===== src/rtl/mc_main_control.sv =====
// Multicycle MIPS main-control FSM: fetch/decode/execute/memory/writeback sequencing.
// Optional bne support is built when MC_MAIN_CONTROL_BNE_EN is defined.
module mc_main_control #(
  parameter int unsigned MAX_WAIT = 255,
  parameter int unsigned CNT_W    = 8
) (
  input  logic       clk,
  input  logic       rst_n,
  input  logic [5:0] opcode,
  input  logic       zero,
  input  logic       mem_ready,
  output logic       iord,
  output logic       memwrite,
  output logic       irwrite,
  output logic       regdst,
  output logic       memtoreg,
  output logic       regwrite,
  output logic       alusrca,
  output logic [1:0] alusrcb,
  output logic [1:0] pcsrc,
  output logic [1:0] aluop,
  output logic       pcen,
  output logic       illegal_op,
  output logic       bus_timeout,
  output logic [3:0] state_o
);

  typedef enum logic [3:0] {
    FETCH  = 4'd0,
    DECODE = 4'd1,
    MEMADR = 4'd2,
    MEMRD  = 4'd3,
    MEMWB  = 4'd4,
    MEMWR  = 4'd5,
    EXEC   = 4'd6,
    ALUWB  = 4'd7,
    BRANCH = 4'd8,
    ADDIEX = 4'd9,
    ADDIWB = 4'd10,
    JUMP   = 4'd11
  } state_t;

  localparam logic [5:0] OP_RTYPE = 6'b000000;
  localparam logic [5:0] OP_LW    = 6'b100011;
  localparam logic [5:0] OP_SW    = 6'b101011;
  localparam logic [5:0] OP_BEQ   = 6'b000100;
  localparam logic [5:0] OP_ADDI  = 6'b001000;
  localparam logic [5:0] OP_J     = 6'b000010;
`ifdef MC_MAIN_CONTROL_BNE_EN
  localparam logic [5:0] OP_BNE   = 6'b000101;
`endif

  localparam logic [CNT_W-1:0] LAST_WAIT = CNT_W'((MAX_WAIT == 0) ? 0 : MAX_WAIT - 1);

  state_t           state;
  state_t           next;
  logic [CNT_W-1:0] cnt;
  logic             is_mem;
  logic             timeout;
  logic             bad_op;
  logic             take_branch;
`ifdef MC_MAIN_CONTROL_BNE_EN
  logic             is_bne;
`endif

  assign is_mem  = (state == FETCH) || (state == MEMRD) || (state == MEMWR);
  assign timeout = (MAX_WAIT != 0) && is_mem && !mem_ready && (cnt == LAST_WAIT);
  assign state_o = state;

`ifdef MC_MAIN_CONTROL_BNE_EN
  assign take_branch = is_bne ? ~zero : zero;
`else
  assign take_branch = zero;
`endif

  always_comb begin
    next   = FETCH;
    bad_op = 1'b0;
    case (state)
      FETCH:  next = mem_ready ? DECODE : FETCH;
      DECODE: begin
        case (opcode)
          OP_LW, OP_SW: next = MEMADR;
          OP_RTYPE:     next = EXEC;
          OP_BEQ:       next = BRANCH;
`ifdef MC_MAIN_CONTROL_BNE_EN
          OP_BNE:       next = BRANCH;
`endif
          OP_ADDI:      next = ADDIEX;
          OP_J:         next = JUMP;
          default: begin
            next   = FETCH;
            bad_op = 1'b1;
          end
        endcase
      end
      MEMADR: next = (opcode == OP_SW) ? MEMWR : MEMRD;
      MEMRD:  next = mem_ready ? MEMWB : (timeout ? FETCH : MEMRD);
      MEMWR:  next = (mem_ready || timeout) ? FETCH : MEMWR;
      EXEC:   next = ALUWB;
      ADDIEX: next = ADDIWB;
      default: next = FETCH;
    endcase
  end

  // Strobes are Moore-decoded but gated by handshake, timeout and reset in the same cycle.
  always_comb begin
    iord     = 1'b0;
    memwrite = 1'b0;
    irwrite  = 1'b0;
    regdst   = 1'b0;
    memtoreg = 1'b0;
    regwrite = 1'b0;
    alusrca  = 1'b0;
    alusrcb  = 2'b00;
    pcsrc    = 2'b00;
    aluop    = 2'b00;
    pcen     = 1'b0;
    case (state)
      FETCH: begin
        alusrcb = 2'b01;
        irwrite = mem_ready;
        pcen    = mem_ready;
      end
      DECODE: alusrcb = 2'b11;
      MEMADR: begin
        alusrca = 1'b1;
        alusrcb = 2'b10;
      end
      MEMRD: iord = 1'b1;
      MEMWB: begin
        memtoreg = 1'b1;
        regwrite = 1'b1;
      end
      MEMWR: begin
        iord     = 1'b1;
        memwrite = 1'b1;
      end
      EXEC: begin
        alusrca = 1'b1;
        aluop   = 2'b10;
      end
      ALUWB: begin
        regdst   = 1'b1;
        regwrite = 1'b1;
      end
      BRANCH: begin
        alusrca = 1'b1;
        aluop   = 2'b01;
        pcsrc   = 2'b01;
        pcen    = take_branch;
      end
      ADDIEX: begin
        alusrca = 1'b1;
        alusrcb = 2'b10;
      end
      ADDIWB: regwrite = 1'b1;
      JUMP: begin
        pcsrc = 2'b10;
        pcen  = 1'b1;
      end
      default: ;
    endcase
    if (!rst_n || timeout) begin
      memwrite = 1'b0;
      irwrite  = 1'b0;
      pcen     = 1'b0;
    end
    if (!rst_n) regwrite = 1'b0;
  end

  // Leaving a memory state always goes through mem_ready or timeout, so a plain
  // clear-on-anything-else also covers the clear-on-entry rule.
  always_ff @(posedge clk or negedge rst_n) begin
    if (!rst_n) begin
      state       <= FETCH;
      cnt         <= '0;
      illegal_op  <= 1'b0;
      bus_timeout <= 1'b0;
    end else begin
      state <= next;
      cnt   <= (is_mem && !mem_ready && !timeout) ? cnt + CNT_W'(1) : '0;
      if (bad_op)  illegal_op  <= 1'b1;
      if (timeout) bus_timeout <= 1'b1;
    end
  end

`ifdef MC_MAIN_CONTROL_BNE_EN
  always_ff @(posedge clk or negedge rst_n) begin
    if (!rst_n)               is_bne <= 1'b0;
    else if (state == DECODE) is_bne <= (opcode == OP_BNE);
  end
`endif

endmodule


===== config.mk =====
export PLATFORM = asap7
export DESIGN_NAME = mc_main_control
export DESIGN_NICKNAME = d
export VERILOG_FILES = /design/src/rtl/mc_main_control.sv
export SDC_FILE = /design/constraint.sdc
export NUM_CORES = 1
export LEC_CHECK = 0
export BUFFER_PORTS_ARGS = -buffer_cell BUFx2_ASAP7_75t_R
export CAP_MARGIN = 5
export CORE_ASPECT_RATIO = 1.5
export CORE_MARGIN = 0.5
export CORE_UTILIZATION = 40
export CORNER = TC
export DETAILED_ROUTE_END_ITERATION = 6
export PLACE_DENSITY_LB_ADDON = 0.12
export SKIP_LAST_GASP = 1
export SLEW_MARGIN = 20
export SYNTH_ARGS = -nofsm -noshare
export SYNTH_HDL_FRONTEND = slang
export SYNTH_SLANG_ARGS = --single-unit

===== constraint.sdc =====
# times in ps, capacitances in fF
create_clock -name clk -period 380 [get_ports clk]
set_clock_uncertainty 15 [all_clocks]
set_input_delay 76 -clock clk [delete_from_list [all_inputs] [get_ports clk]]
set_output_delay 76 -clock clk [all_outputs]
set_load 2 [all_outputs]

==> impl_metrics.tcl, run 1 <==
set metrics [dict create \
    numPortBuffers 29 \
    async_reset_ff_share_pct 100 \
    finalWorstSetupSlack_ps 9.82 \
    p_leak_nw 17.9 \
    synth_area_leaders "DFFASRHQNx1, AND3x1, XOR2x2" \
    synth.distinct_cells 32 \
    synth_common_cells "AND3x1, DFFASRHQNx1, AND2x2" \
    finalCriticalPeriod_ps 370 \
    finalCritPeriodShare_pct 97.4 \
    numCtsBuffers 3 \
    syn_avg_cell_area_um2 0.131 \
    synthSimpleGateAreaFrac_pct 36.6 \
    clk_pin_slew_ps 26 \
    status "finished clean" \
    drt_iter0_drc 41 \
    syn_area_um2 15.9 \
    critPathTopFamily "flip-flops" \
    synth_compound_area_share_pct 15.3 \
    initial_core_util_pct 41.4 \
    timing.hold.ws_ps 36.1 \
    fp-row-count 28 \
    tns_ps 0 \
    path_class "flip-flop to primary output" \
    area_growth_pct 35.0 \
    grt_pass1_vias 1357 \
    drtPass1Iterations 3 \
    yosys.area_share.xor_xnor_pct 7.06 \
    regArea_um2 5.31 \
    fmax_ghz 2.70 \
    clock-sinks 14 \
    reg2reg_slack_ps 104 \
    diodes 0 \
    dp_worst_setup_slack_ps 34.5 \
    stdcell_count 232 \
    vias 1326 \
    multi_input_area_um2 9.40 \
    hold_viol_final 0 \
    critPathSlowestCell "DFFASRHQNx1" \
    reg2reg_depth 5 \
    powerDensity_nw_per_um2 10200 \
    crit_arrival_ps 279 \
    cts_max_path_buffers 2 \
    dpl_cell_area_um2 20.3 \
    fillCellCount 249 \
    dieArea_um2 53.6 \
    yosys.area.top_type "DFFASRHQNx1" \
    yosys.area.top_type_share_pct 33.4 \
    cpPeakStageDelay_ps 86 \
    grt_max_degree 15 \
    dpl.hpwl_um 263 \
    start_kind "flip-flop" \
    rsz0062_at_grt "false" \
    relSlewSlack_pct 79.9 \
    drive_gt1_share_pct 46.0 \
    wirelength_um 331 \
    vias_per_cell 5.72 \
    slew_violations 0 \
    htreeDepth 1 \
    root_buffer "BUFx2" \
    ioPinCount 30 \
    synth_cells 121 \
    ir_drop_v 0.00392 \
    critPathBufInv 2 \
    place.gp.congestion 0.508 \
    die-height_um 8.72 \
    r2r-end "cnt[5]" \
    worstPathCellList "INVx2 > AND4x1 > AO221x1 > AND3x1 > BUFx2" \
    wl_per_cell_um 1.43 \
    cts_tree "built" \
    setup_violations 0 \
    die_x_um 6.15 \
    yosysMostFrequentCell "AND3x1" \
    synth_fa_ha_area_share_pct 0 \
    yosysSeqAreaShare_pct 33.4 \
    core-area_um2 38.4 \
    grt_use_total_pct 8.35 \
    yosysWarnings 1 \
    globalRouteOverflowTotal 0 \
    regToRegStartpoint "state_o[2]" \
    max_cap_viol_count 0 \
    synth_comb_area_leader "simple AND/OR/NAND/NOR gates" \
    min_path_type "input port to async pin" \
    placed_cells 219 \
    cp-end-kind "primary output" \
    ant_nets 0 \
    synthFlopType "DFFASRHQNx1" \
    synth-seq-cells 14 \
    stdcell_area_um2 21.5 \
    nets 187 \
    grt_pass1_wl_um 561 \
    path_max_fanout 8 \
    worstPathRequired_ps 289 \
    worstMarginPinSlew_ps 64.4 \
    drc 0 \
    worstSkewPairLatency_ps 42 \
]
-- worst register-to-register path: cells and delay by family, from the launching register on --
kind	cells	stage delay [ps]
and+or+nand+nor	3	86
DFF	1	85
buffers and inverters	1	37
AOI/OAI and AO/OA	1	35
-- cells in the final DEF, fill, tap and decap left out, drive strengths merged --
| cell | instances |
|---|---|
| AND3 | 17 |
| AND5 | 3 |
| XNOR2 | 1 |
| BUF | 51 |
| OA211 | 2 |
| DFFASRHQN | 14 |
| NAND3 | 1 |
| AND4 | 5 |
| AO31 | 1 |
| XOR2 | 6 |
| OAI21 | 2 |
| OR3 | 3 |
| NAND2 | 7 |
| AO21 | 7 |
| OR4 | 4 |
| OR2 | 2 |
| TIEHI | 14 |
| AO211 | 1 |
| AO221 | 1 |
| OA21 | 3 |
| AND2 | 9 |
| AOI211 | 1 |
| NOR2 | 5 |
| OR5 | 4 |
| AO22 | 1 |
| NOR3 | 1 |
| INV | 9 |
| AO32 | 1 |
-- state kept, by name (all words and copies together), names as in the netlist --
name         count
bus_timeout      1
illegal_op       1
cnt              8
state_o          4
-- cell type report --
class	instances	area share, %
clock buffers	4	1.83
inverters	9	1.97
multi-input cells	88	43.8
flip-flops and latches	14	24.7
well taps	56	7.61
tie cells	14	2.85
repair buffers	47	17.2
-- report_power, final --
group	leakage (nW)	internal [mW]	switching (mW)	total [mW]
clock network	0.443	0.0169	0.0136	0.0304
registers	2.17	0.0393	0.00622	0.0455
logic	15.3	0.0741	0.0679	0.142
total	17.9	0.130	0.0877	0.218
-- cell families after synthesis --
logic type	Yosys count
and+or+nand+nor	61
AOI/OAI and AO/OA	20
buffers and inverters	18
DFF	14
xor gates and xnor gates	7
other	1
-- per-stage QoR --
| stage | power, mW | util (%) |
|---|---|---|
| floorplan | 0.151 | - |
| global placement | 0.180 | 52.8 |
| detailed placement | 0.180 | 52.8 |
| CTS | 0.216 | 55.4 |
| global route | 0.226 | 55.9 |
| finish | 0.218 | 55.9 |
-- repair_timing --
item                                    4_1_cts  5_1_grt
setup buffers                                 7        2
hold buffers                                  0        0
resized for setup                             0        2
endpoints found under the setup margin        3        2
pin swaps                                     0        4
-- layer usage --
metal / track usage (%) / vias up / routed length (um)
M6: 0 / 0 / 0
M3: 18.5 / 56 / 187
M1: - / 530 / -
M7: 0 / - / 0
M2: 16.4 / 719 / 117
M5: 4.08 / 0 / 17
M4: 0.911 / 21 / 9
-- worst max path at each step --
| stage | from | endpoint | cells after the start |
|---|---|---|---|
| final | state_o[3] | pcen | 5 |
| after global routing | state_o[1] | alusrcb[1] | 6 |
| after CTS | cnt[1] | memwrite | 5 |
| after detailed placement | cnt[2] | memwrite | 5 |
| after global placement | cnt[2] | memwrite | 5 |
| after floorplan | cnt[1] | memwrite | 4 |
Power figures use the tool's default switching activity.
==> run 2, diff against run 1 <==
- HOLD_SLACK_MARGIN: not set -> 2.0
- clock period: 380 -> 410 ps (I/O delays scaled with it)
==> impl_metrics.tcl, run 2 (same netlist as run 1, synthesis figures left out) <==
set metrics [dict create \
    final_cell_mix "BUFx2, AND3x1, DFFASRHQNx1, TIEHIx1, AND2x2" \
    drive_gt1_share_pct 41.2 \
    path_class "flip-flop to primary output" \
    drt_iter0_drc 14 \
    vias_per_cell 5.84 \
    final_common_cell "BUFx2" \
    drtPass1Iterations 3 \
    m2_length_um 113 \
    grt_max_degree 15 \
    status "finished clean" \
    cts_tree "built" \
    slew_violations 0 \
    route.m4.wl_um 14 \
    ir_drop_v 0.00331 \
    total_power_mw 0.187 \
    cp-end-kind "primary output" \
    fmax_ghz 2.51 \
    htreeDepth 1 \
    nets 177 \
    grt_use_total_pct 8.50 \
    wl_per_cell_um 1.52 \
    p_leak_nw 15.9 \
    worstSkewPairLatency_ps 41 \
    root_buffer "BUFx2" \
    relSlewSlack_pct 69.5 \
    core-area_um2 38.4 \
    numCtsBuffers 3 \
    die-height_um 8.72 \
    cpPeakStageDelay_ps 75 \
    critPathSlowestCell "DFFASRHQNx1" \
    diodes 0 \
    grt_pass1_vias 1330 \
    start_kind "flip-flop" \
    powerDensity_nw_per_um2 9140 \
    initial_core_util_pct 41.4 \
    ant_nets 0 \
    min_path_type "flip-flop to flip-flop" \
    finalCritPeriodShare_pct 97.3 \
    rsz0062_at_grt "false" \
    max_cap_viol_count 0 \
    wirelength_um 335 \
    dieArea_um2 53.6 \
    grt_pass1_wl_um 571 \
    dr_wl_m3_um 189 \
    path_max_fanout 6 \
    regArea_um2 5.31 \
    place.gp.congestion 0.515 \
    worstMarginPinSlew_ps 97.6 \
    dpl.hpwl_um 269 \
    fp-row-count 28 \
    ioPinCount 30 \
    utilization_pct 53.3 \
    tns_ps 0 \
    die_x_um 6.15 \
    clock-sinks 14 \
    numPortBuffers 29 \
    worstPathRequired_ps 313 \
    largest_reg_flops 8 \
    setup_violations 0 \
    crit_arrival_ps 302 \
    globalRouteOverflowTotal 0 \
    fillCellCount 247 \
    cts_max_path_buffers 2 \
    finalCriticalPeriod_ps 399 \
    multi_input_area_um2 9.37 \
    clk_pin_slew_ps 24 \
    hold_viol_final 0 \
    area_growth_pct 28.6 \
    drc 0 \
    cts_hold_buffers 0 \
    top_register "cnt" \
    vias 1291 \
    worstPathCellList "OR4x1 > OR5x1 > AO21x2 > AND5x1 > BUFx2" \
]
-- run 2: cell count changes in the layout (fill, tap and decap cells not counted), sizes merged --
cell / delta
BUF: -11
-- run 2: critical path: cells and delay by family, from the launching register on --
kind            cells  cell delay [ps]
simple gates        3              126
flops               1               75
compound gates      1               38
buf+inv             1               21
-- run 2: metrics by stage --
stage	instances	setup WS, ps	instance area [um^2]	hold WS [ps]
2_1_floorplan	134	80.6	16.5	38.7
3_3_place_gp	215	57.4	19.9	40.7
3_5_place_dp	215	54.6	19.9	40.7
4_1_cts	218	4.66	20.1	40.3
5_1_grt	221	2.42	20.4	43.2
6_report	221	10.9	20.4	40.0
-- run 2: cell type report --
| type | count | area share (%) |
|---|---|---|
| timing repair buffer | 37 | 14.1 |
| inverter | 9 | 2.07 |
| sequential | 14 | 26.0 |
| multi-input combinational | 88 | 45.9 |
| clock buffer | 3 | 1.07 |
| tap | 56 | 7.99 |
| tie | 14 | 3.00 |
-- run 2: routing by layer --
metal,up-vias,share of wire [%],global-route usage (%)
M7,-,0,0
M1,509,-,-
M5,0,5.4,3.92
M6,0,0,0
M2,695,34,16.7
M3,64,56,18.5
M4,23,4.2,1.74
-- run 2: final timing paths --
kind	from	end	slack (ps)	cells after the start
max	cnt[2]	memwrite	11	5
min	illegal_op	illegal_op	40	1
max reg2reg	state_o[2]	state_o[1]	134	5
min reg2reg	illegal_op	illegal_op	40	1
max in group asynchronous	rst_n	bus_timeout	315	2
min in group asynchronous	rst_n	cnt[6]	44	2
-- run 2: timing repair --
item / in CTS / in global routing
endpoints found under the setup margin: 0 / 1
resized for setup: 0 / 0
setup buffers: 0 / 3
-- run 2: report_power, final --
part,switching (mW),internal [mW],total (mW)
Combinational,0.0600,0.0637,0.124
Clock,0.0117,0.00758,0.0192
Sequential,0.00751,0.0364,0.0440
Total,0.0792,0.108,0.187
==> run 3, diff against run 2 <==
- MAX_ROUTING_LAYER: not set -> M5
==> impl_metrics.tcl, run 3 (same netlist as run 1, synthesis figures left out) <==
set metrics [dict create \
    regArea_um2 5.31 \
    clock-sinks 14 \
    grt_pass1_vias 1339 \
    cts_max_path_buffers 2 \
    r2r-end "state_o[1]" \
    slew_violations 0 \
    clk_pin_slew_ps 23 \
    wirelength_um 337 \
    vias_per_cell 5.91 \
    vias 1300 \
    final_common_cell "BUFx2" \
    dieArea_um2 53.6 \
    globalRouteOverflowTotal 0 \
    setup_violations 0 \
    p_leak_nw 15.7 \
    finalCriticalPeriod_ps 402 \
    start_kind "flip-flop" \
    finalCritPeriodShare_pct 98.0 \
    stdcell_area_um2 20.4 \
    final_cell_mix "BUFx2, AND3x1, DFFASRHQNx1, TIEHIx1, AND2x2" \
    path_max_fanout 6 \
    cp-end-kind "primary output" \
    powerDensity_nw_per_um2 9090 \
    initial_core_util_pct 41.4 \
    path_class "flip-flop to primary output" \
    drive_gt1_share_pct 40.9 \
    status "finished clean" \
    grt_max_degree 15 \
    numCtsBuffers 3 \
    drc 0 \
    top_register "cnt" \
    place.gp.congestion 0.565 \
    grt_pass1_wl_um 571 \
    nets 176 \
    drt_iter0_drc 40 \
    reg2reg_slack_ps 131 \
    die_x_um 6.15 \
    htreeDepth 1 \
    crit_start "cnt[1]" \
    cpPeakStageDelay_ps 76 \
    area_growth_pct 28.1 \
    ant_nets 0 \
    dpl_cell_area_um2 19.9 \
    cts_tree "built" \
    total_power_mw 0.185 \
    reg2reg_depth 5 \
    hold_viol_final 0 \
    drtPass1Iterations 2 \
    wl_per_cell_um 1.53 \
    relSlewSlack_pct 68.9 \
    critPathTopFamily "simple AND/OR/NAND/NOR gates" \
    min_path_type "flip-flop to flip-flop" \
    timing.hold.ws_ps 40.5 \
    die-height_um 8.72 \
    crit_arrival_ps 305 \
    max_cap_viol_count 0 \
    rsz0062_at_grt "false" \
    fillCellCount 244 \
    grt_use_total_pct 10.9 \
    largest_reg_flops 8 \
    dpl.hpwl_um 267 \
    multi_input_area_um2 9.37 \
    critPathSlowestCell "DFFASRHQNx1" \
    tns_ps 0 \
    diodes 0 \
    root_buffer "BUFx2" \
    utilization_pct 53.0 \
    cp.depth 5 \
    ir_drop_v 0.00303 \
    numPortBuffers 29 \
    crit_end "memwrite" \
    worstMarginPinSlew_ps 99.5 \
    fp-row-count 28 \
    ioPinCount 30 \
    fmax_ghz 2.49 \
    critPathBufInv 1 \
    regToRegStartpoint "state_o[2]" \
    core-area_um2 38.4 \
    worstPathRequired_ps 313 \
    worstPathCellList "OR4x1 > OR5x1 > AO21x2 > AND5x1 > BUFx2" \
    worstSkewPairLatency_ps 41 \
]
run 3: final cells by class:
class                      count  share of cell area [%]
multi-input combinational     88                    46.1
sequential                    14                    26.1
clock buffer                   3                    1.07
tie                           14                    3.01
timing repair buffer          36                    13.7
tap                           56                    8.02
inverter                       9                    2.08
run 3: metal layers:
metal	wire length (um)	GRT usage, %	vias up
M2	116	16.5	709
M5	16	3.76	0
M4	11	0.994	21
M7	0	-	-
M3	192	18.9	63
M1	-	-	507
M6	0	-	0
run 3: through the flow:
step,worst slack [ps],std cells
after floorplan,80.6,134
after global placement,57.4,215
after detailed placement,54.9,215
after CTS,4.70,218
after global routing,1.25,220
final,8.24,220
run 3: worst min-delay path by stage:
stage / slack [ps] / start / cells past startpoint / to
after global routing: 42 / illegal_op / 1 / illegal_op
after detailed placement: 41 / bus_timeout / 1 / bus_timeout
after global placement: 41 / illegal_op / 1 / illegal_op
final: 40 / illegal_op / 1 / illegal_op
after CTS: 40 / illegal_op / 1 / illegal_op
after floorplan: 39 / illegal_op / 1 / illegal_op
run 3: report_power, final:
group / internal, mW / switching (mW) / leakage (nW) / total, mW
Sequential: 0.0364 / 0.00787 / 2.17 / 0.0443
Combinational: 0.0624 / 0.0592 / 13.4 / 0.122
Clock: 0.00758 / 0.0115 / 0.205 / 0.0191
run 3: timing repair:
action	4_1_cts	5_1_grt
setup buffers	0	2
gates resized for setup	0	0
hold buffers	0	0
setup endpoints to repair	0	1
